### src/rtl/freq_meas_pkg.sv
//==============================================================================
// freq_meas_pkg: shared widths, state codes and quotient saturation helper.
// Revision: 1.0
//==============================================================================
`default_nettype none

package freq_meas_pkg;

  localparam int CNT_W = 32;
  localparam int DIV_W = 64;
  localparam int ST_W  = 4;

  localparam logic [ST_W-1:0] ST_IDLE    = 4'd0;
  localparam logic [ST_W-1:0] ST_ARM     = 4'd1;
  localparam logic [ST_W-1:0] ST_GATE    = 4'd2;
  localparam logic [ST_W-1:0] ST_CLOSE   = 4'd3;
  localparam logic [ST_W-1:0] ST_MUL     = 4'd4;
  localparam logic [ST_W-1:0] ST_START   = 4'd5;
  localparam logic [ST_W-1:0] ST_WAIT_LO = 4'd6;
  localparam logic [ST_W-1:0] ST_WAIT_HI = 4'd7;
  localparam logic [ST_W-1:0] ST_CAPTURE = 4'd8;
  localparam logic [ST_W-1:0] ST_TOUT    = 4'd9;

  function automatic logic [CNT_W-1:0] sat_quotient(input logic [DIV_W-1:0] q);
    return (|q[DIV_W-1:CNT_W]) ? {CNT_W{1'b1}} : q[CNT_W-1:0];
  endfunction

endpackage

`default_nettype wire

### src/rtl/freq_meas_ctrl_sig_sync_edge.sv
//==============================================================================
// sig_sync_edge: 2-FF synchronizer with a registered rising-edge pulse.
// Revision: 1.0
//==============================================================================
`default_nettype none

module sig_sync_edge (
  input  logic clk,
  input  logic rst_n,
  input  logic async_in,
  output logic level,
  output logic rise
);

  logic meta;
  logic sync;
  logic prev;

  always_ff @(posedge clk or negedge rst_n) begin
    if (!rst_n) begin
      meta <= 1'b0;
      sync <= 1'b0;
      prev <= 1'b0;
      rise <= 1'b0;
    end else begin
      meta <= async_in;
      sync <= meta;
      prev <= sync;
      rise <= sync & ~prev;
    end
  end

  assign level = sync;

endmodule

`default_nettype wire

### src/rtl/freq_meas_ctrl.sv
//==============================================================================
// freq_meas_ctrl: reciprocal frequency counter feeding an external 64/32 divider.
// Optional FREQ_ROUND_EN: round-to-nearest dividend, one extra MUL cycle.
// Revision: 1.0
//==============================================================================
`default_nettype none

module freq_meas_ctrl
  import freq_meas_pkg::*;
#(
  parameter int unsigned REF_HZ         = 64000000,
  parameter int unsigned GATE_CYCLES    = 64000000,
  parameter int unsigned TIMEOUT_CYCLES = 128000000
) (
  input  logic             CLK,
  input  logic             RST_N,
  input  logic             Meas_En,
  input  logic             Sig_In,
  output logic [DIV_W-1:0] Div_Dividend,
  output logic [CNT_W-1:0] Div_Divisor,
  output logic             Div_Start,
  input  logic             Div_Done,
  input  logic [DIV_W-1:0] Div_Quotient,
  output logic [CNT_W-1:0] Freq_Hz,
  output logic             Freq_Valid,
  output logic             Timeout
);

  localparam logic [CNT_W-1:0] GATE_LAST   = CNT_W'(GATE_CYCLES - 1);
  localparam logic [CNT_W-1:0] CLOSE_LIMIT = CNT_W'(GATE_CYCLES + TIMEOUT_CYCLES);
  localparam logic [CNT_W-1:0] ARM_LIMIT   = CNT_W'(TIMEOUT_CYCLES);

  logic [ST_W-1:0]  state;
  logic [CNT_W-1:0] nx;
  logic [CNT_W-1:0] nb;
  logic [CNT_W-1:0] tmr;
  logic [DIV_W-1:0] dividend;
  logic [CNT_W-1:0] divisor;
  logic             div_start;
  logic [CNT_W-1:0] freq_hz;
  logic             freq_valid;
  logic             timeout;

  logic sig_level;
  logic sig_rise;
  logic done_s;
  logic done_rise;
  logic unused_sync;

  logic [DIV_W-1:0] product;
  logic [CNT_W-1:0] nb_inc;
  logic [CNT_W-1:0] tmr_inc;

`ifdef FREQ_ROUND_EN
  logic mul_phase;
`endif

  sig_sync_edge u_sig_sync (
    .clk      (CLK),
    .rst_n    (RST_N),
    .async_in (Sig_In),
    .level    (sig_level),
    .rise     (sig_rise)
  );

  sig_sync_edge u_done_sync (
    .clk      (CLK),
    .rst_n    (RST_N),
    .async_in (Div_Done),
    .level    (done_s),
    .rise     (done_rise)
  );

  assign unused_sync = sig_level ^ done_rise;

  // REF_HZ < 2^31 keeps the product below 2^63
  assign product = DIV_W'(nx) * DIV_W'(REF_HZ);
  assign nb_inc  = nb + 1'b1;
  assign tmr_inc = tmr + 1'b1;

  always_ff @(posedge CLK or negedge RST_N) begin
    if (!RST_N) begin
      state      <= ST_IDLE;
      nx         <= '0;
      nb         <= '0;
      tmr        <= '0;
      dividend   <= '0;
      divisor    <= '0;
      div_start  <= 1'b0;
      freq_hz    <= '0;
      freq_valid <= 1'b0;
      timeout    <= 1'b0;
`ifdef FREQ_ROUND_EN
      mul_phase  <= 1'b0;
`endif
    end else begin
      div_start  <= 1'b0;
      freq_valid <= 1'b0;
      case (state)
        ST_IDLE: begin
          tmr <= '0;
          if (Meas_En) state <= ST_ARM;
        end
        ST_ARM: begin
          if (!Meas_En) begin
            state <= ST_IDLE;
          end else if (sig_rise) begin
            state <= ST_GATE;
            nx    <= '0;
            nb    <= '0;
            tmr   <= '0;
          end else if (tmr_inc == ARM_LIMIT) begin
            state      <= ST_TOUT;
            freq_hz    <= '0;
            freq_valid <= 1'b1;
            timeout    <= 1'b1;
          end else begin
            tmr <= tmr_inc;
          end
        end
        ST_GATE: begin
          if (!Meas_En) begin
            state <= ST_IDLE;
          end else begin
            nb <= nb_inc;
            if (sig_rise) nx <= nx + 1'b1;
            if (nb_inc == GATE_LAST) state <= ST_CLOSE;
          end
        end
        ST_CLOSE: begin
          if (!Meas_En) begin
            state <= ST_IDLE;
          end else begin
            nb <= nb_inc;
            if (sig_rise) begin
              nx    <= nx + 1'b1;
              state <= ST_MUL;
`ifdef FREQ_ROUND_EN
              mul_phase <= 1'b0;
`endif
            end else if (nb_inc == CLOSE_LIMIT) begin
              state      <= ST_TOUT;
              freq_hz    <= '0;
              freq_valid <= 1'b1;
              timeout    <= 1'b1;
            end
          end
        end
        ST_MUL: begin
          divisor <= nb;
`ifdef FREQ_ROUND_EN
          if (!mul_phase) begin
            dividend  <= product;
            mul_phase <= 1'b1;
          end else begin
            dividend  <= dividend + DIV_W'(nb >> 1);
            div_start <= 1'b1;
            state     <= ST_START;
          end
`else
          dividend  <= product;
          div_start <= 1'b1;
          state     <= ST_START;
`endif
        end
        ST_START: state <= ST_WAIT_LO;
        // a stale done level from the previous operation must drop first
        ST_WAIT_LO: if (!done_s) state <= ST_WAIT_HI;
        ST_WAIT_HI: begin
          if (done_s) begin
            freq_hz    <= sat_quotient(Div_Quotient);
            freq_valid <= 1'b1;
            timeout    <= 1'b0;
            state      <= ST_CAPTURE;
          end
        end
        ST_CAPTURE, ST_TOUT: begin
          tmr   <= '0;
          state <= Meas_En ? ST_ARM : ST_IDLE;
        end
        default: state <= ST_IDLE;
      endcase
    end
  end

  assign Div_Dividend = dividend;
  assign Div_Divisor  = divisor;
  assign Div_Start    = div_start;
  assign Freq_Hz      = freq_hz;
  assign Freq_Valid   = freq_valid;
  assign Timeout      = timeout;

endmodule

`default_nettype wire

### config.mk
export PLATFORM = ihp-sg13g2
export DESIGN_NAME = freq_meas_ctrl
export DESIGN_NICKNAME = d
export VERILOG_FILES = /design/src/rtl/freq_meas_pkg.sv /design/src/rtl/freq_meas_ctrl_sig_sync_edge.sv /design/src/rtl/freq_meas_ctrl.sv
export SDC_FILE = /design/constraint.sdc
export NUM_CORES = 1
export LEC_CHECK = 0
export ABC_AREA = 0
export BUFFER_PORTS_ARGS = -buffer_cell sg13g2_buf_2
export CORE_MARGIN = 35
export CORE_UTILIZATION = 50
export CTS_CLUSTER_DIAMETER = 50
export DETAILED_ROUTE_END_ITERATION = 10
export PLACE_DENSITY = 0.69
export SKIP_LAST_GASP = 1
export SYNTH_ARGS = -nofsm -noshare
export SYNTH_HDL_FRONTEND = slang
export SYNTH_HIERARCHICAL = 1
export SYNTH_SLANG_ARGS = --single-unit
export TNS_END_PERCENT = 5
### constraint.sdc
create_clock -name CLK -period 3.45 [get_ports CLK]
set_input_delay 0.5175 -clock CLK [delete_from_list [all_inputs] [get_ports CLK]]
set_output_delay 0.5175 -clock CLK [all_outputs]
set_load 0.01 [all_outputs]
### ihp-sg13g2_excerpts/config.mk
# From ihp-sg13g2/config.mk (excerpt)
# A value set with ?= is a default, which the design's own settings replace.
export DONT_USE_CELLS += \
sg13g2_lgcp_1 \
sg13g2_sighold \
sg13g2_slgcp_1 \
sg13g2_dfrbp_2
export IO_PLACER_V ?= Metal2
export IO_PLACER_H ?= Metal3
export MIN_ROUTING_LAYER    ?= Metal2
export MAX_ROUTING_LAYER    ?= Metal5
### ihp-sg13g2_excerpts/tech.lef
# From ihp-sg13g2/lef/sg13g2_tech.lef (excerpt)
LAYER Metal1
  TYPE ROUTING ;
  DIRECTION HORIZONTAL ;
  PITCH 0.42 ;
  WIDTH 0.16 ;
END Metal1
LAYER Metal2
  TYPE ROUTING ;
  DIRECTION VERTICAL ;
  PITCH 0.48 ;
  WIDTH 0.20 ;
END Metal2
LAYER Metal3
  TYPE ROUTING ;
  DIRECTION HORIZONTAL ;
  PITCH 0.42 ;
  WIDTH 0.20 ;
END Metal3
LAYER Metal4
  TYPE ROUTING ;
  DIRECTION VERTICAL ;
  PITCH 0.48 ;
  WIDTH 0.20 ;
END Metal4
LAYER Metal5
  TYPE ROUTING ;
  DIRECTION HORIZONTAL ;
  PITCH 0.42 ;
  WIDTH 0.20 ;
END Metal5
# From ihp-sg13g2/lef/sg13g2_stdcell.lef (excerpt)
SITE CoreSite
  CLASS CORE ;
  SIZE 0.48 BY 3.78 ;
END CoreSite
### ihp-sg13g2_excerpts/setRC.tcl
# From ihp-sg13g2/setRC.tcl (excerpt)
# Resistance in kohm and capacitance in pF, per um of wire. Final timing uses extracted values instead.
set_layer_rc -layer Metal2 -resistance 2.53519E-03 -capacitance 1.69121E-04
set_layer_rc -layer Metal3 -resistance 1.54329E-03 -capacitance 1.82832E-04
set_layer_rc -layer Metal4 -resistance 6.31424E-04 -capacitance 1.66454E-04
set_layer_rc -layer Metal5 -resistance 6.84051E-04 -capacitance 8.57431E-05
set_wire_rc -signal -resistance 2.07259E-03 -capacitance 1.73072E-04
set_wire_rc -clock -resistance 2.48603E-03 -capacitance 1.44812E-04
### ihp-sg13g2_excerpts/cells.lib
/* An excerpt, not the whole library; the values are those that the flow read. Cells: for some kinds
   of gate, the type with the most instances after synthesis of the first run. Some cells of the
   worst setup path after synthesis of the first run are included. Some of that path's arcs have
   their delay table, with only the index points near the path's slews and loads. Where several
   tables fit an arc's edges, the slowest sets its delay; tables that set no delay on this path are
   left out. Further tables are examples, with their first few index points only. Other cells,
   attributes and tables are omitted. */
/* ihp-sg13g2/lib/sg13g2_stdcell_typ_1p20V_25C.lib */
library (sg13g2_stdcell_typ_1p20V_25C) {
  delay_model : table_lookup;
  capacitive_load_unit (1,pf);
  leakage_power_unit : "1pW";
  time_unit : "1ns";
  voltage_unit : "1V";
  input_threshold_pct_fall : 50;
  input_threshold_pct_rise : 50;
  nom_temperature : 25;
  nom_voltage : 1.2;
  output_threshold_pct_fall : 50;
  output_threshold_pct_rise : 50;
  slew_lower_threshold_pct_fall : 20;
  slew_lower_threshold_pct_rise : 20;
  slew_upper_threshold_pct_fall : 80;
  slew_upper_threshold_pct_rise : 80;
  operating_conditions (sg13g2_stdcell_typ_1p20V_25C) {
    process : 1;
    temperature : 25;
    voltage : 1.2;
  }
  power_lut_template (POWER_7x7ds1) {
    variable_1 : input_transition_time;
    variable_2 : total_output_net_capacitance;
  }
  lu_table_template (TIMING_DELAY_7x7ds1) {
    variable_1 : input_net_transition;
    variable_2 : total_output_net_capacitance;
  }
  cell (sg13g2_a221oi_1) {
    area : 14.5152;
    pin (Y) {
      direction : "output";
      function : "!((A1*A2)+(B1*B2)+C1)";
      max_capacitance : 0.3;
      timing () {
        related_pin : "A2";
        timing_sense : negative_unate;
        timing_type : combinational;
        when : "(A1 * B1 * !B2 * !C1)";
        cell_rise (TIMING_DELAY_7x7ds1) {
          index_1 ("0.0186, 0.0966");
          index_2 ("0.001, 0.0234, 0.039");
          values ( \
            "0.118621, 0.318279, 0.455509", \
            "0.148888, 0.349803, 0.48724" \
          );
        }
      }
    }
    pin (A1) {
      direction : "input";
      capacitance : 0.00296655;
      rise_capacitance : 0.00294125;
      fall_capacitance : 0.00299185;
    }
    pin (A2) {
      direction : "input";
      capacitance : 0.00300247;
      rise_capacitance : 0.00305076;
      fall_capacitance : 0.00295419;
    }
    pin (B1) {
      direction : "input";
      capacitance : 0.00292453;
      rise_capacitance : 0.00291621;
      fall_capacitance : 0.00293285;
    }
    pin (B2) {
      direction : "input";
      capacitance : 0.00302059;
      rise_capacitance : 0.00308525;
      fall_capacitance : 0.00295594;
    }
    pin (C1) {
      direction : "input";
      capacitance : 0.0028559;
      rise_capacitance : 0.00293337;
      fall_capacitance : 0.00277843;
    }
  }
  cell (sg13g2_buf_1) {
    area : 7.2576;
    cell_leakage_power : 110.317;
    pin (X) {
      direction : "output";
      function : "A";
      max_capacitance : 0.3;
    }
    pin (A) {
      direction : "input";
      capacitance : 0.00226339;
      rise_capacitance : 0.00229273;
      fall_capacitance : 0.00223405;
    }
  }
  cell (sg13g2_buf_2) {
    area : 9.072;
    pin (X) {
      direction : "output";
      function : "A";
      max_capacitance : 0.6;
      timing () {
        related_pin : "A";
        timing_sense : positive_unate;
        timing_type : combinational;
        cell_fall (TIMING_DELAY_7x7ds1) {
          index_1 ("0.0186, 0.0966, 0.174");
          index_2 ("0.001, 0.0468, 0.078");
          values ( \
            "0.0610477, 0.122568, 0.157706", \
            "0.0973287, 0.160149, 0.195372", \
            "0.121182, 0.185907, 0.221283" \
          );
        }
      }
    }
    pin (A) {
      direction : "input";
      capacitance : 0.00261926;
      rise_capacitance : 0.002663;
      fall_capacitance : 0.00257552;
    }
  }
  cell (sg13g2_nand2_1) {
    area : 7.2576;
    cell_leakage_power : 81.2456;
    pin (Y) {
      direction : "output";
      function : "!(A*B)";
      max_capacitance : 0.3;
    }
    pin (A) {
      direction : "input";
      capacitance : 0.00288593;
      rise_capacitance : 0.00292764;
      fall_capacitance : 0.00284422;
    }
    pin (B) {
      direction : "input";
      capacitance : 0.00297812;
      rise_capacitance : 0.00309603;
      fall_capacitance : 0.0028602;
    }
  }
  cell (sg13g2_nand3_1) {
    area : 9.072;
    pin (Y) {
      direction : "output";
      function : "!(A*B*C)";
      max_capacitance : 0.3;
      timing () {
        related_pin : "A";
        timing_sense : negative_unate;
        timing_type : combinational;
        cell_rise (TIMING_DELAY_7x7ds1) {
          index_1 ("0.0186, 0.0966, 0.174");
          index_2 ("0.001, 0.0234, 0.039");
          values ( \
            "0.0256186, 0.0893872, 0.132626", \
            "0.0492942, 0.132368, 0.176997", \
            "0.0610425, 0.166523, 0.216295" \
          );
        }
      }
    }
    pin (A) {
      direction : "input";
      capacitance : 0.00287977;
      rise_capacitance : 0.00291574;
      fall_capacitance : 0.0028438;
    }
    pin (B) {
      direction : "input";
      capacitance : 0.00300949;
      rise_capacitance : 0.00311491;
      fall_capacitance : 0.00290407;
    }
    pin (C) {
      direction : "input";
      capacitance : 0.00297917;
      rise_capacitance : 0.00310025;
      fall_capacitance : 0.00285809;
    }
  }
  cell (sg13g2_nor2_1) {
    area : 7.2576;
    cell_leakage_power : 82.9235;
    pin (Y) {
      direction : "output";
      function : "!(A+B)";
      max_capacitance : 0.3;
    }
    pin (A) {
      direction : "input";
      capacitance : 0.00304068;
      rise_capacitance : 0.00301218;
      fall_capacitance : 0.00306918;
    }
    pin (B) {
      direction : "input";
      capacitance : 0.00291906;
      rise_capacitance : 0.00299277;
      fall_capacitance : 0.00284534;
    }
  }
  cell (sg13g2_o21ai_1) {
    area : 9.072;
    cell_leakage_power : 126.64;
    pin (Y) {
      direction : "output";
      function : "!((A1+A2)*B1)";
      max_capacitance : 0.3;
      timing () {
        related_pin : "A2";
        timing_sense : negative_unate;
        timing_type : combinational;
        cell_fall (TIMING_DELAY_7x7ds1) {
          index_1 ("0.0186, 0.0966, 0.174");
          index_2 ("0.001, 0.0234");
          values ( \
            "0.0393224, 0.133673", \
            "0.0625656, 0.168741", \
            "0.0752713, 0.197652" \
          );
        }
      }
      internal_power () {
        related_pin : "B1";
        rise_power (POWER_7x7ds1) {
          index_1 ("0.0186, 0.0966, 0.174");
          index_2 ("0.001, 0.0234");
          values ( \
            "0.00172614, 0.00224959", \
            "0.00156982, 0.00200902", \
            "0.00172095, 0.00186158" \
          );
        }
      }
    }
    pin (A1) {
      direction : "input";
      capacitance : 0.00337155;
      rise_capacitance : 0.00346418;
      fall_capacitance : 0.00327892;
    }
    pin (A2) {
      direction : "input";
      capacitance : 0.0033406;
      rise_capacitance : 0.00352754;
      fall_capacitance : 0.00315366;
    }
    pin (B1) {
      direction : "input";
      capacitance : 0.00320963;
      rise_capacitance : 0.00329962;
      fall_capacitance : 0.00311964;
    }
  }
  cell (sg13g2_or2_1) {
    area : 9.072;
    pin (X) {
      direction : "output";
      function : "(A+B)";
      max_capacitance : 0.3;
      timing () {
        related_pin : "B";
        timing_sense : positive_unate;
        timing_type : combinational;
        cell_fall (TIMING_DELAY_7x7ds1) {
          index_1 ("0.0186, 0.0966");
          index_2 ("0.001, 0.0234");
          values ( \
            "0.0860163, 0.150795", \
            "0.117977, 0.183621" \
          );
        }
      }
    }
    pin (A) {
      direction : "input";
      capacitance : 0.00246875;
      rise_capacitance : 0.0024593;
      fall_capacitance : 0.00247819;
    }
    pin (B) {
      direction : "input";
      capacitance : 0.00229712;
      rise_capacitance : 0.00234896;
      fall_capacitance : 0.00224527;
    }
  }
}
======== Yosys cells after proc, flatten, opt, wreduce, memory -nomap -nowiden ========
Cells that the tools add are included.
operators by class
  reduce and logical (&&, ||, !) cells .... 13
  muxes and demuxes ....................... 50
  equality and inequality tests ........... 28
  shift operators ......................... 0
  multiply operators ...................... 1
  divide/modulo/power cells ............... 0
  bitwise operators ....................... 2
  order comparisons ....................... 0
  add/sub/neg operators ................... 3
operators by type and width
  kind                    number
  $mux 32                 16
  $pmux 32 s2             3
  $add 32x1->32 const B   3
  $pmux 32 s3             1
  $mul 32x14->46 const B  1
  $mux 4                  11
  $pmux 4 s9              1
  $eq 32x26->1 const B    1
  $eq 32x27->1 const B    1
  $eq 32x28->1 const B    1
  $reduce_or 32->1        1
  $eq 4x3->1 const B      4
  $mux 1                  16
  $ne 2x2->1 const B      8
  $eq 4x2->1 const B      2
  $eq 4x4->1 const B      2
  $ne 2x1->1 const B      4
  $ne 4x3->1 const B      2
  $reduce_and 8->1        1
  $pmux 1 s3              2
  $reduce_and 6->1        1
  $reduce_and 5->1        1
  $eq 4x1->1 const B      1
  $logic_not 4->1         1
  other kinds (10)        12
storage, ports and cells
  memory bits (writable) .................. 0
  output and inout port bits .............. 131
  latch bits .............................. 0
  input bits .............................. 69
  bits in registers ....................... 219
  ROM bits ................................ 0
  memories ................................ 0
  word-level logic and storage cells ...... 113

======== Longest topological paths before layout ========
Gate-level depths: netlist of the first run.
  word-level depth ........................ 6
  depth in mapped cells ................... 29

======== Hierarchy ========
Netlist of the first run, hierarchy kept.
modules (own cells, without submodules)
  module          area an instance (um^2)  sequential area each (um^2)  instances  cells an instance
  freq_meas_ctrl  44137.2                  10434.6                      1          3606
  sig_sync_edge   208.7                    196.0                        2          5

======== Worst setup path before layout of the first run ========
OpenSTA, ideal clock, no wires.
  kind .................................... register to register
  from .................................... register nx[11]
  to ...................................... register dividend[56], in the netlist Div_Dividend[56]
  stages on the path, launching flop included .. 28
  arrival time ............................ 2991 ps
  path slack .............................. 332 ps
  path buffers ............................ 8
  setup time .............................. 126 ps
  cell sequence ........................... dfrbpq_1 > buf_8 > xor2_1 > buf_2 > or2_1 > a221oi_1 > buf_1 > a21o_1 > a22oi_1 > buf_1 > nand3_1 > buf_1 > nand2_1 > buf_2 > a221oi_1 > and4_1 > buf_1 > mux2_1 > or4_1 > o21ai_1 > buf_1 > or3_1 > o21ai_1 > o21ai_1 > nand3b_1 > a221oi_1 > xor2_1 > o21ai_1
between the ends
  word-level cells in the longest chain between the ends .. 1
RTL lines
  item                    line                   source
  from (decl)             freq_meas_ctrl.sv:34   logic [CNT_W-1:0] nx;
  from (signal assigned)  freq_meas_ctrl.sv:126  if (sig_rise) nx <= nx + 1'b1;
  from (signal assigned)  freq_meas_ctrl.sv:136  nx <= nx + 1'b1;
  $mul 32x14->46          freq_meas_ctrl.sv:77   assign product = DIV_W'(nx) * DIV_W'(REF_HZ);
  to (signal assigned)    freq_meas_ctrl.sv:161  dividend <= product;
  to (decl)               freq_meas_ctrl.sv:37   logic [DIV_W-1:0] dividend;
Every way passes these cells.
A chain may end at the register's enable or synchronous reset.

======== Final worst setup path of the first run ========
  from .................................... register nx[12]
  to ...................................... register dividend[51], in the netlist Div_Dividend[51]
The elaborated chain is that of the path after synthesis.

======== The excerpt's cells in the synthesized netlist of the first run ========
instances and area
  cell              number  area (um^2)
  o21ai_1           399     3619.7
  nand2_1           343     2489.4
  buf_1             319     2315.2
  nor2_1            312     2264.4
  nand3_1           128     1161.2
  buf_2             89      807.4
  a221oi_1          80      1161.2
  or2_1             58      526.2
  other types (32)  1888    30209.9
  all cells         3616    44554.6

======== Slew, load and delay along the worst setup path after synthesis of the first run ========
OpenSTA, ideal clock, no wires.
launch
  kind .................................... register to register
  clock arrival at the launching flip-flop .. 0.0000 ns
arcs
  cell              pins      edge in and out  input slew (ns)  output load (pF)  arc delay (ns)
  dfrbpq_1          CLK -> Q  rise -> fall     0.0000           0.0084            0.1635
  buf_8             A -> X    fall -> fall     0.0358           0.0325            0.0824
  xor2_1            B -> X    fall -> fall     0.0282           0.0026            0.0891
  buf_2             A -> X    fall -> fall     0.0417           0.0264            0.1062
  or2_1             B -> X    fall -> fall     0.0530           0.0030            0.1058
  a221oi_1          A2 -> Y   fall -> rise     0.0285           0.0023            0.1340
  buf_1             A -> X    rise -> rise     0.1001           0.0145            0.1239
  a21o_1            A1 -> X   rise -> rise     0.0700           0.0062            0.1208
  a22oi_1           A2 -> Y   rise -> fall     0.0418           0.0022            0.0627
  buf_1             A -> X    fall -> fall     0.0518           0.0113            0.0922
  nand3_1           A -> Y    fall -> rise     0.0450           0.0023            0.0377
  buf_1             A -> X    rise -> rise     0.0352           0.0113            0.0871
  [... 4 more ...]  n/a       n/a              n/a              n/a               n/a
  buf_1             A -> X    rise -> rise     0.0378           0.0113            0.0881
  mux2_1            S -> X    rise -> fall     0.0560           0.0026            0.1593
  or4_1             A -> X    fall -> fall     0.0348           0.0031            0.2000
  o21ai_1           B1 -> Y   fall -> rise     0.0425           0.0023            0.0383
  buf_1             A -> X    rise -> rise     0.0623           0.0195            0.1229
  or3_1             A -> X    rise -> rise     0.0887           0.0033            0.1083
  o21ai_1           B1 -> Y   rise -> fall     0.0290           0.0083            0.0652
  o21ai_1           A2 -> Y   fall -> rise     0.0700           0.0031            0.0929
  nand3b_1          B -> Y    rise -> fall     0.0744           0.0029            0.0863
  a221oi_1          B1 -> Y   fall -> rise     0.0576           0.0052            0.1469
  xor2_1            B -> X    rise -> rise     0.1344           0.0035            0.1313
  o21ai_1           A2 -> Y   rise -> fall     0.0598           0.0014            0.0535
at the end point
  arrival time ............................ 2.9914 ns
  data required time ...................... 3.3236 ns
  path slack .............................. 0.3322 ns

==> flow_summary.json, run 1 <==
{
  "postSynthCellCount": 3613,
  "pwr_density_cell_nw_per_um2": 491,
  "setup_repair_after_global_routing_missed_its_margin": "yes",
  "hold-path-cell-count": 0,
  "worst_clock_skew_ns": 0.0193,
  "floorplan.die.width_microns": 368,
  "totalNegativeSetupSlack_ns": 0,
  "final_max_slew_viol_count": 0,
  "timing.slew.headroom_pct": 80.4,
  "tapCellCount": 0,
  "layout.nets": 4077,
  "multi_input_area_sq_um": 29100,
  "final_layout_size_suffix_gt1_share_pct": 13.3,
  "cts.sink_count": 219,
  "period_needed_ns": 3.35,
  "maximum_resistive_drop_on_vdd_mv": 23.9,
  "num-fill-cells": 5033,
  "drtIter0Drc": 1696,
  "switching_share_pct": 44.3,
  "pin_count_of_the_biggest_net_entering_global_routing": 9,
  "io_pins": 200,
  "placementRows": 78,
  "critical_path_peak_fanout": 8,
  "grt_usage_pct": 9.79,
  "residual_drc_count": 0,
  "critical-path-top-delay-family": "compound AO/OA/AOI/OAI gates",
  "r2r_cell_count": 24,
  "antenna_cells_inserted": 0,
  "finalHoldViolations": 0,
  "number_of_detailed_routing_iterations_run_before_antenna_repair": 5,
  "remaining_global_route_overflow": 0,
  "mean_instance_size_in_the_synthesized_netlist_sq_um": 12.3,
  "drt_wl_total_microns": 109000,
  "cts_tree": "done",
  "highest_attainable_clock_frequency_mhz": 299,
  "clock_tree.buffer_depth": 3,
  "cp_num_buf_inv": 6,
  "floorplan.initialDensity_pct": 50.6,
  "seq_area_sq_um": 10800,
  "clock_tree.htree_level_count": 3,
  "leakagePower_nw": 2620,
  "report.final.setup_viol": 0,
  "timing.critical_path.slowest_stage_cell": "sg13g2_dfrbpq_2",
  "status": "completed",
  "cts_buf_count": 50,
  "yosysWarnings": 5,
  "core_area_sq_um": 87900,
  "cpPeakStageDelay_ns": 0.22,
  "cts.root.buffer_cell": "sg13g2_buf_16",
  "worst-endpoint-arrival_ns": 3.50,
  "share_clk_of_total_power_pct": 15.2,
  "critical_path_class": "reg -> reg",
  "antenna_found_initial": 0,
  "synthesis.area_sq_um": 44400,
  "placement.cell_area_sq_um": 45300,
  "place.gp.congestion": 0.551,
  "wl_per_cell_microns": 27.0,
  "first_global_vias": 24500,
  "combinationalPowerShare_pct": 66.1,
  "hold_class": "reg -> reg",
  "worst-path-stages": 24,
  "path_cells": "buf_8, buf_4, nor2b_1, a221oi_1, o21ai_1, buf_2, a21o_1, a21oi_2, xnor2_1, xnor2_1, buf_2, buf_1, or2_1, o21ai_1, a21oi_1, xnor2_1, buf_2, nand4_1, nor4_2, nor2b_1, nor3_1, o21ai_1, xnor2_1, o21ai_1",
  "design_area_sq_um": 50300,
  "fp.dieArea_sq_um": 136000,
  "worstSetupEndpointType": "flop",
  "final_min_period_over_clock_period_pct": 97.0,
  "power_switching_mw": 10.9,
  "internal_power_contribution_mw": 13.7,
  "dp_hpwl_microns": 87000,
  "pins_over_their_fanout_limit": 0,
  "setup.worst_path.start_class": "flop",
  "max_cap_viol_count": 0,
  "worst_ep_required_time_ns": 3.61,
  "totalPowerFinal_mw": 24.7,
  "num_vias": 26200,
  "vias_per_cell": 6.49,
  "drt.antenna.violating_nets": 0,
  "syn2layout_area_growth_pct": 13.2,
  "port_buffers": 181,
  "timing_worst_slew_pin_value_ns": 0.492,
  "grt_pass1_wl_microns": 162000,
  "die_h_microns": 368,
  "power_frac_seq_pct": 18.7,
  "worst_setup_hold_path_clk_slew_ns": 0.02,
  "clk_latency_ns": 0.30
}
-- power by group through the flow --
stage	logic, mW	clock network (mW)	registers (mW)
final	16.3	3.76	4.62
after global routing	17.8	3.88	4.68
after CTS	14.6	3.77	4.61
after detailed placement	14.5	0	4.63
after global placement	14.4	0	4.62
after floorplan	11.5	0	4.54
-- sequential cells by signal, indices dropped and copies added (netlist names) --
signal / cells
Timeout: 1
u_sig_sync/level: 1
u_sig_sync/meta: 1
state: 4
tmr: 32
Freq_Hz: 32
u_sig_sync/rise: 1
u_done_sync/meta: 1
nb: 32
u_sig_sync/prev: 1
Freq_Valid: 1
nx: 32
u_done_sync/level: 1
Div_Dividend: 46
Div_Divisor: 32
Div_Start: 1
-- stage by stage --
step	util [%]	hold WS, ns	setup slack, ns	instances
3_5_place_dp	51.5	0.184	-0.0508	3789
2_1_floorplan	-	0.184	0.332	3630
3_3_place_gp	51.5	0.186	-0.0307	3789
4_1_cts	55.0	0.190	-0.0302	3877
6_report	57.3	0.191	0.103	4041
5_1_grt	57.3	0.183	-0.0987	4041
-- worst register-to-register path, stage by stage, from the launching register on --
cell             delay (ns)
sg13g2_dfrbpq_2        0.22
sg13g2_buf_8           0.10
sg13g2_buf_4           0.11
sg13g2_nor2b_1         0.06
sg13g2_a221oi_1        0.18
sg13g2_o21ai_1         0.14
sg13g2_buf_2           0.12
sg13g2_a21o_1          0.14
sg13g2_a21oi_2         0.15
sg13g2_xnor2_1         0.16
sg13g2_xnor2_1         0.12
sg13g2_buf_2           0.13
sg13g2_buf_1           0.09
sg13g2_or2_1           0.08
sg13g2_o21ai_1         0.05
sg13g2_a21oi_1         0.10
sg13g2_xnor2_1         0.11
sg13g2_buf_2           0.12
sg13g2_nand4_1         0.18
sg13g2_nor4_2          0.22
sg13g2_nor2b_1         0.22
sg13g2_nor3_1          0.10
sg13g2_o21ai_1         0.13
sg13g2_xnor2_1         0.12
sg13g2_o21ai_1         0.07
-- layout by cell type (no fill, tap or decap), types with 71 or more instances in the layout --
cell type          n
sg13g2_buf_1     485
sg13g2_o21ai_1   399
sg13g2_nand2_1   333
sg13g2_nor2_1    297
sg13g2_buf_2     284
sg13g2_xnor2_1   267
sg13g2_a21oi_1   223
sg13g2_dfrbpq_1  203
sg13g2_nand3_1   128
sg13g2_inv_1     120
sg13g2_nand2b_1  103
sg13g2_mux2_1     93
sg13g2_a22oi_1    92
sg13g2_and2_1     87
sg13g2_xor2_1     85
sg13g2_a221oi_1   80
sg13g2_nor3_1     78
sg13g2_a21o_1     71
-- routing by layer --
| metal | up-vias | global-route usage (%) | wire [microns] |
|---|---|---|---|
| Metal1 | 13200 | - | - |
| Metal2 | 12100 | 22.2 | 51800 |
| Metal3 | 887 | 17.3 | 52200 |
| Metal4 | 14 | 0.0641 | 4830 |
| Metal5 | - | 0 | 62 |
-- worst paths after layout --
| check | end | startpoint | slack, ns |
|---|---|---|---|
| min reg2reg | u_done_sync/level | u_done_sync/meta | 0.19 |
| min | u_done_sync/level | u_done_sync/meta | 0.19 |
| min in group asynchronous | nx[15] | RST_N | 0.62 |
| max in group asynchronous | Div_Dividend[30] | RST_N | 1.95 |
| max | Div_Dividend[51] | nx[12] | 0.10 |
| max reg2reg | Div_Dividend[51] | nx[12] | 0.10 |
-- repair_timing --
item / 4_1_cts / 5_1_grt
hold buffers: 0 / 0
setup buffers: 3 / 165
gates resized for setup: 0 / 196
endpoints found under the setup margin: 10 / 65
pin swaps: 2 / 170
-- final cells by class --
| class | instances | share of cell area, % |
|---|---|---|
| Clock buffer | 68 | 5.74 |
| Clock inverter | 17 | 0.242 |
| Inverter | 123 | 1.37 |
| Multi-Input combinational cell | 2799 | 57.9 |
| Sequential cell | 219 | 21.4 |
| Tie cell | 18 | 0.260 |
| Timing Repair Buffer | 797 | 13.1 |
Note: power is estimated with default switching activity, not from simulation.
==> inputs of run 2 (changes only) <==
--- a/config.mk
+++ b/config.mk
@@ -9,6 +9,7 @@
 export BUFFER_PORTS_ARGS = -buffer_cell sg13g2_buf_2
 export CORE_MARGIN = 35
 export CORE_UTILIZATION = 50
+export CTS_BUF_LIST = sg13g2_buf_4 sg13g2_buf_8
 export CTS_CLUSTER_DIAMETER = 50
 export DETAILED_ROUTE_END_ITERATION = 10
 export PLACE_DENSITY = 0.69
==> flow_summary.json, run 2 (synthesis results as in run 1) <==
{
  "status": "completed",
  "tapCellCount": 0,
  "cts.sink_count": 219,
  "antenna_cells_inserted": 0,
  "place.gp.congestion": 0.551,
  "drt_wl_total_microns": 108000,
  "whs_endpoint": "u_done_sync/level",
  "clk_latency_ns": 0.32,
  "worst-r2r-setup-slack_ns": 0.07,
  "io_pins": 200,
  "fp.dieArea_sq_um": 136000,
  "pwr_density_cell_nw_per_um2": 472,
  "route.layer.metal2.wl_microns": 51200,
  "metal4RoutedLength_microns": 4650,
  "remaining_global_route_overflow": 0,
  "reg2reg_to": "Div_Dividend[51]",
  "worstSetupEndpointType": "flop",
  "final_layout_size_suffix_gt1_share_pct": 12.8,
  "pins_over_their_fanout_limit": 0,
  "layout.cells.most_common_list": "482 x sg13g2_buf_1, 399 x sg13g2_o21ai_1, 338 x sg13g2_nand2_1, 298 x sg13g2_nor2_1, 278 x sg13g2_buf_2",
  "final_min_period_over_clock_period_pct": 97.9,
  "pin_count_of_the_biggest_net_entering_global_routing": 9,
  "worst-endpoint-arrival_ns": 3.57,
  "placementRows": 78,
  "setup_repair_after_global_routing_missed_its_margin": "yes",
  "largest_register_ffs": 46,
  "final_common_cell": "sg13g2_buf_1",
  "first_global_vias": 24600,
  "worst_ep_required_time_ns": 3.64,
  "filler_free_cell_count_of_the_finished_design": 4030,
  "grt_usage_pct": 9.75,
  "launching_point_of_the_worst_reg2reg_path": "nx[19]",
  "drt.antenna.violating_nets": 0,
  "antenna_found_initial": 0,
  "final_max_slew_viol_count": 0,
  "residual_drc_count": 0,
  "place.detailed.instances": 3789,
  "grt_pass1_wl_microns": 162000,
  "hold_class": "reg -> reg",
  "timing_worst_slew_pin_value_ns": 0.514,
  "finalHoldViolations": 0,
  "maximum_resistive_drop_on_vdd_mv": 22.4,
  "clock_tree.buffer_depth": 3,
  "critical_path_class": "reg -> reg",
  "floorplan.die.width_microns": 368,
  "num_vias": 26100,
  "hold-path-cell-count": 0,
  "layout.nets": 4066,
  "worst_clock_skew_ns": 0.0202,
  "syn2layout_area_growth_pct": 10.0,
  "clock_tree.htree_level_count": 3,
  "timing.slew.headroom_pct": 79.5,
  "worst_setup_hold_path_clk_slew_ns": 0.03,
  "core_area_sq_um": 87900,
  "cts_tree": "done",
  "leakagePower_nw": 2660,
  "period_needed_ns": 3.38,
  "dp_hpwl_microns": 87000,
  "drtIter0Drc": 1614,
  "critical_path_peak_fanout": 6,
  "vias_per_cell": 6.48,
  "floorplan.initialDensity_pct": 50.6,
  "ctsHoldBuffers": 0,
  "port_buffers": 181,
  "source_of_the_worst_hold_timing_path": "u_done_sync/meta",
  "number_of_detailed_routing_iterations_run_before_antenna_repair": 7,
  "highest_attainable_clock_frequency_mhz": 296,
  "die_h_microns": 368,
  "wl_per_cell_microns": 26.8,
  "cts_buf_count": 50,
  "setup.worst_path.start_class": "flop",
  "routed-wl-metal3_microns": 52200,
  "r2r_cell_count": 22,
  "totalPowerFinal_mw": 23.1,
  "cts.root.buffer_cell": "sg13g2_buf_8",
  "report.final.setup_viol": 0,
  "max_cap_viol_count": 0
}
run 2: cell types whose count changed in the layout (fill, tap and decap cells not counted), moves of 5 or more:
cell / before / now
sg13g2_buf_16: 59 / 0
sg13g2_buf_8: 20 / 78
sg13g2_buf_2: 284 / 278
sg13g2_nand2_1: 333 / 338
sg13g2_nand2_2: 12 / 7
run 2: layer usage:
layer	vias up	part of all wire, %	track usage, %
Metal4	14	4.3	0.0794
Metal1	13200	-	-
Metal5	-	0.058	0
Metal2	12000	47	21.8
Metal3	856	48	17.4
run 2: timing repair:
action | CTS | global route
pin swaps | 4 | 163
endpoints found under the setup margin | 12 | 63
gates resized for setup | 1 | 177
setup buffers | 8 | 149
run 2: layout make-up:
cell class | instances | area, sq um
tie cells | 18 | 131
fillers | 5169 | 39000
clock buffers | 66 | 1560
clock inverters | 19 | 151
inverters | 123 | 688
flip-flops and latches | 219 | 10800
multi-input cells | 2799 | 29100
repair buffers | 786 | 6510
run 2: report_power, final:
part           internal (mW)  switching, mW  total, mW
Combinational           6.68           9.51       16.2
Clock                   1.43          0.867       2.30
Sequential              4.28          0.319       4.60
Total                   12.4           10.7       23.1
run 2: worst max path at each step:
| stage | from | slack (ns) | endpoint | cells after the start |
|---|---|---|---|---|
| after detailed placement | nx[4] | -0.05 | Div_Dividend[53] | 23 |
| final | nx[19] | 0.07 | Div_Dividend[51] | 22 |
| after floorplan | nx[11] | 0.33 | Div_Dividend[56] | 27 |
| after CTS | nx[12] | -0.03 | Div_Dividend[54] | 22 |
| after global routing | nx[5] | -0.12 | Div_Dividend[50] | 24 |
| after global placement | nx[7] | -0.03 | Div_Dividend[56] | 22 |
run 2: per-stage QoR:
step / worst slack, ns / area [sq um] / utilization [%] / TNS (ns) / hold WS [ns]
6_report: 0.0714 / 48900 / 55.6 / 0 / 0.193
5_1_grt: -0.119 / 48900 / 55.6 / -1.06 / 0.195
4_1_cts: -0.0255 / 47000 / 53.5 / -0.0888 / 0.193
3_5_place_dp: -0.0508 / 45300 / 51.5 / -0.231 / 0.184
3_3_place_gp: -0.0307 / 45300 / 51.5 / -0.0339 / 0.186
2_1_floorplan: 0.332 / 44600 / - / 0 / 0.184
run 2: worst max-delay path: stages (launching register included):
cell and delay (ns):
sg13g2_dfrbpq_1 0.26, sg13g2_xor2_1 0.26, sg13g2_nor2_1 0.09, sg13g2_o21ai_1 0.18, sg13g2_nor2_1 0.10, sg13g2_a221oi_1 0.17, sg13g2_buf_2 0.13, sg13g2_buf_1 0.10
sg13g2_xnor2_1 0.17, sg13g2_xnor2_1 0.17, sg13g2_and3_1 0.15, sg13g2_o21ai_1 0.12, sg13g2_buf_1 0.10, sg13g2_nand2b_1 0.05, sg13g2_and2_1 0.12, sg13g2_nand4_1 0.19
sg13g2_nor4_2 0.22, sg13g2_nand2b_1 0.16, sg13g2_nor2_2 0.10, sg13g2_nor3_1 0.07, sg13g2_o21ai_1 0.14, sg13g2_xnor2_1 0.12, sg13g2_o21ai_1 0.07
==> inputs of run 3 (changes only) <==
--- a/config.mk
+++ b/config.mk
@@ -6,13 +6,13 @@
 export NUM_CORES = 1
 export LEC_CHECK = 0
 export ABC_AREA = 0
-export BUFFER_PORTS_ARGS = -buffer_cell sg13g2_buf_2
 export CORE_MARGIN = 35
 export CORE_UTILIZATION = 50
 export CTS_BUF_LIST = sg13g2_buf_4 sg13g2_buf_8
 export CTS_CLUSTER_DIAMETER = 50
 export DETAILED_ROUTE_END_ITERATION = 10
-export PLACE_DENSITY = 0.69
+export DONT_BUFFER_PORTS = 1
+export PLACE_DENSITY = 0.66
 export SKIP_LAST_GASP = 1
 export SYNTH_ARGS = -nofsm -noshare
 export SYNTH_HDL_FRONTEND = slang
==> constraint.sdc (replaced) <==
create_clock -name CLK -period 3.73 [get_ports CLK]
set_input_delay 0.5595 -clock CLK [delete_from_list [all_inputs] [get_ports CLK]]
set_output_delay 0.5595 -clock CLK [all_outputs]
set_load 0.01 [all_outputs]
==> flow_summary.json, run 3 (synthesis results as in run 1) <==
{
  "ctsHoldBuffers": 0,
  "floorplan.die.width_microns": 368,
  "cts_tree": "done",
  "drt_wl_total_microns": 107000,
  "timing.critical_path.slowest_stage_cell": "sg13g2_dfrbpq_1",
  "max_cap_viol_count": 0,
  "fp.dieArea_sq_um": 136000,
  "dp_hpwl_microns": 86700,
  "residual_drc_count": 0,
  "pins_over_their_fanout_limit": 0,
  "floorplan.initialDensity_pct": 50.6,
  "number_of_detailed_routing_iterations_run_before_antenna_repair": 5,
  "timing.critical_path.mode_cell": "sg13g2_a21oi_1",
  "layout_setup_ws_ns": 0.155,
  "tapCellCount": 0,
  "syn2layout_area_growth_pct": 1.62,
  "layout.nets": 3692,
  "final_layout_size_suffix_gt1_share_pct": 5.25,
  "io_pins": 200,
  "placementRows": 78,
  "die_h_microns": 368,
  "drt.antenna.violating_nets": 0,
  "layout.cells.most_common_list": "399 x sg13g2_o21ai_1, 352 x sg13g2_buf_1, 340 x sg13g2_nand2_1, 309 x sg13g2_nor2_1, 267 x sg13g2_xnor2_1",
  "worst_ep_required_time_ns": 3.91,
  "critical_path_class": "reg -> reg",
  "grt_usage_pct": 9.79,
  "worst_setup_hold_path_clk_slew_ns": 0.03,
  "final_common_cell": "sg13g2_o21ai_1",
  "timing.slew.headroom_pct": 70.0,
  "finalHoldViolations": 0,
  "clk_latency_ns": 0.32,
  "worstSetupEndpointType": "flop",
  "pin_count_of_the_biggest_net_entering_global_routing": 220,
  "worst_clock_skew_ns": 0.0192,
  "remaining_global_route_overflow": 0,
  "place.detailed.instances": 3478,
  "place.gp.congestion": 0.550,
  "core_area_sq_um": 87900,
  "hold_class": "reg -> reg",
  "timing_worst_slew_pin_value_ns": 0.753,
  "clock_tree.buffer_depth": 3,
  "vias_per_cell": 6.97,
  "clock_tree.htree_level_count": 3,
  "setup_repair_after_global_routing_missed_its_margin": "yes",
  "critical_path_peak_fanout": 8,
  "cpPeakStageDelay_ns": 0.28,
  "report.final.setup_viol": 0,
  "port_buffers": 0,
  "period_needed_ns": 3.58,
  "final_min_period_over_clock_period_pct": 95.9,
  "place_worst_setup_slack_ns": 0.0426,
  "cts.sink_count": 219,
  "cts_buf_count": 51,
  "antenna_found_initial": 0,
  "path_cells": "buf_2, buf_1, nor2_1, a21oi_1, a21o_1, and4_1, or3_1, a21o_1, nand2_2, a221oi_1, and4_1, mux2_1, or4_1, o21ai_1, buf_1, a21oi_1, or2_1, nand2b_1, a21oi_1, xor2_1, o21ai_1",
  "num_vias": 25500,
  "highest_attainable_clock_frequency_mhz": 280,
  "wl_per_cell_microns": 29.3,
  "grt_pass1_wl_microns": 162000,
  "worst-endpoint-arrival_ns": 3.76,
  "first_global_vias": 23600,
  "drtIter0Drc": 1933,
  "worst-r2r-setup-slack_ns": 0.15,
  "status": "completed",
  "final_max_slew_viol_count": 0,
  "filler_free_cell_count_of_the_finished_design": 3655,
  "setup.worst_path.start_class": "flop",
  "cts.root.buffer_cell": "sg13g2_buf_8",
  "antenna_cells_inserted": 0,
  "largest_register_ffs": 46,
  "postLayoutCoreUtil_pct": 51.4
}
-- run 3: cell count changes in the layout (fill, tap and decap cells not counted), moves of 8 or more --
cell and delta:
sg13g2_dfrbpq_1 +12, sg13g2_buf_8 -16, sg13g2_nor2_1 +11, sg13g2_nor2b_2 -11, sg13g2_inv_4 +8, sg13g2_nor2_2 -11, sg13g2_a21oi_2 -15, sg13g2_buf_2 -227
sg13g2_a21oi_1 +15, sg13g2_dfrbpq_2 -12, sg13g2_nor2b_1 +11, sg13g2_buf_1 -130
-- run 3: path summary, 6_finish.rpt --
check / startpoint / endpoint / cells past startpoint
max: nx[10] / Div_Dividend[42] / 21
min: u_done_sync/meta / u_done_sync/level / 0
max reg2reg: nx[10] / Div_Dividend[42] / 21
min reg2reg: u_done_sync/meta / u_done_sync/level / 0
max in group asynchronous: RST_N / Div_Divisor[18] / 0
min in group asynchronous: RST_N / nx[27] / 0
-- run 3: stage by stage --
| step | hold slack, ns | setup TNS [ns] | area [sq um] |
|---|---|---|---|
| 4_1_cts | 0.202 | 0 | 44300 |
| 3_5_place_dp | 0.198 | 0 | 42600 |
| 5_1_grt | 0.206 | -0.753 | 45200 |
| 6_report | 0.198 | 0 | 45200 |
| 2_1_floorplan | 0.184 | 0 | 44600 |
| 3_3_place_gp | 0.187 | 0 | 42600 |
-- run 3: worst max-delay path: cells and delay by family (launching register included) --
family,cells,cell delay [ns]
buffers and inverters,3,0.45
AOI/OAI and AO/OA,8,1.01
muxes,1,0.18
xor gates and xnor gates,1,0.24
and+or+nand+nor,8,1.30
DFF,1,0.28
-- run 3: layer usage --
layer | routed length (microns) | global-route usage [%]
Metal5 | 162 | 0.0124
Metal4 | 6110 | 0.287
Metal3 | 50100 | 16.5
Metal2 | 50800 | 23.0
-- run 3: timing repair --
item                                    4_1_cts  5_1_grt
endpoints found under the setup margin        0       55
resized for setup                             0       40
setup buffers                                 0       92
-- run 3: area by class of cell --
type / count / area, sq um
multi-input cells: 2799 / 28800
inverters: 123 / 684
repair buffers: 411 / 3140
clock buffers: 61 / 1440
fillers: 5266 / 42700
clock inverters: 24 / 247
tie cells: 18 / 131
flip-flops and latches: 219 / 10700
Power of run 3 is not shown: default switching activity piles up to over one toggle a cycle in this logic, so the estimate is an artifact.
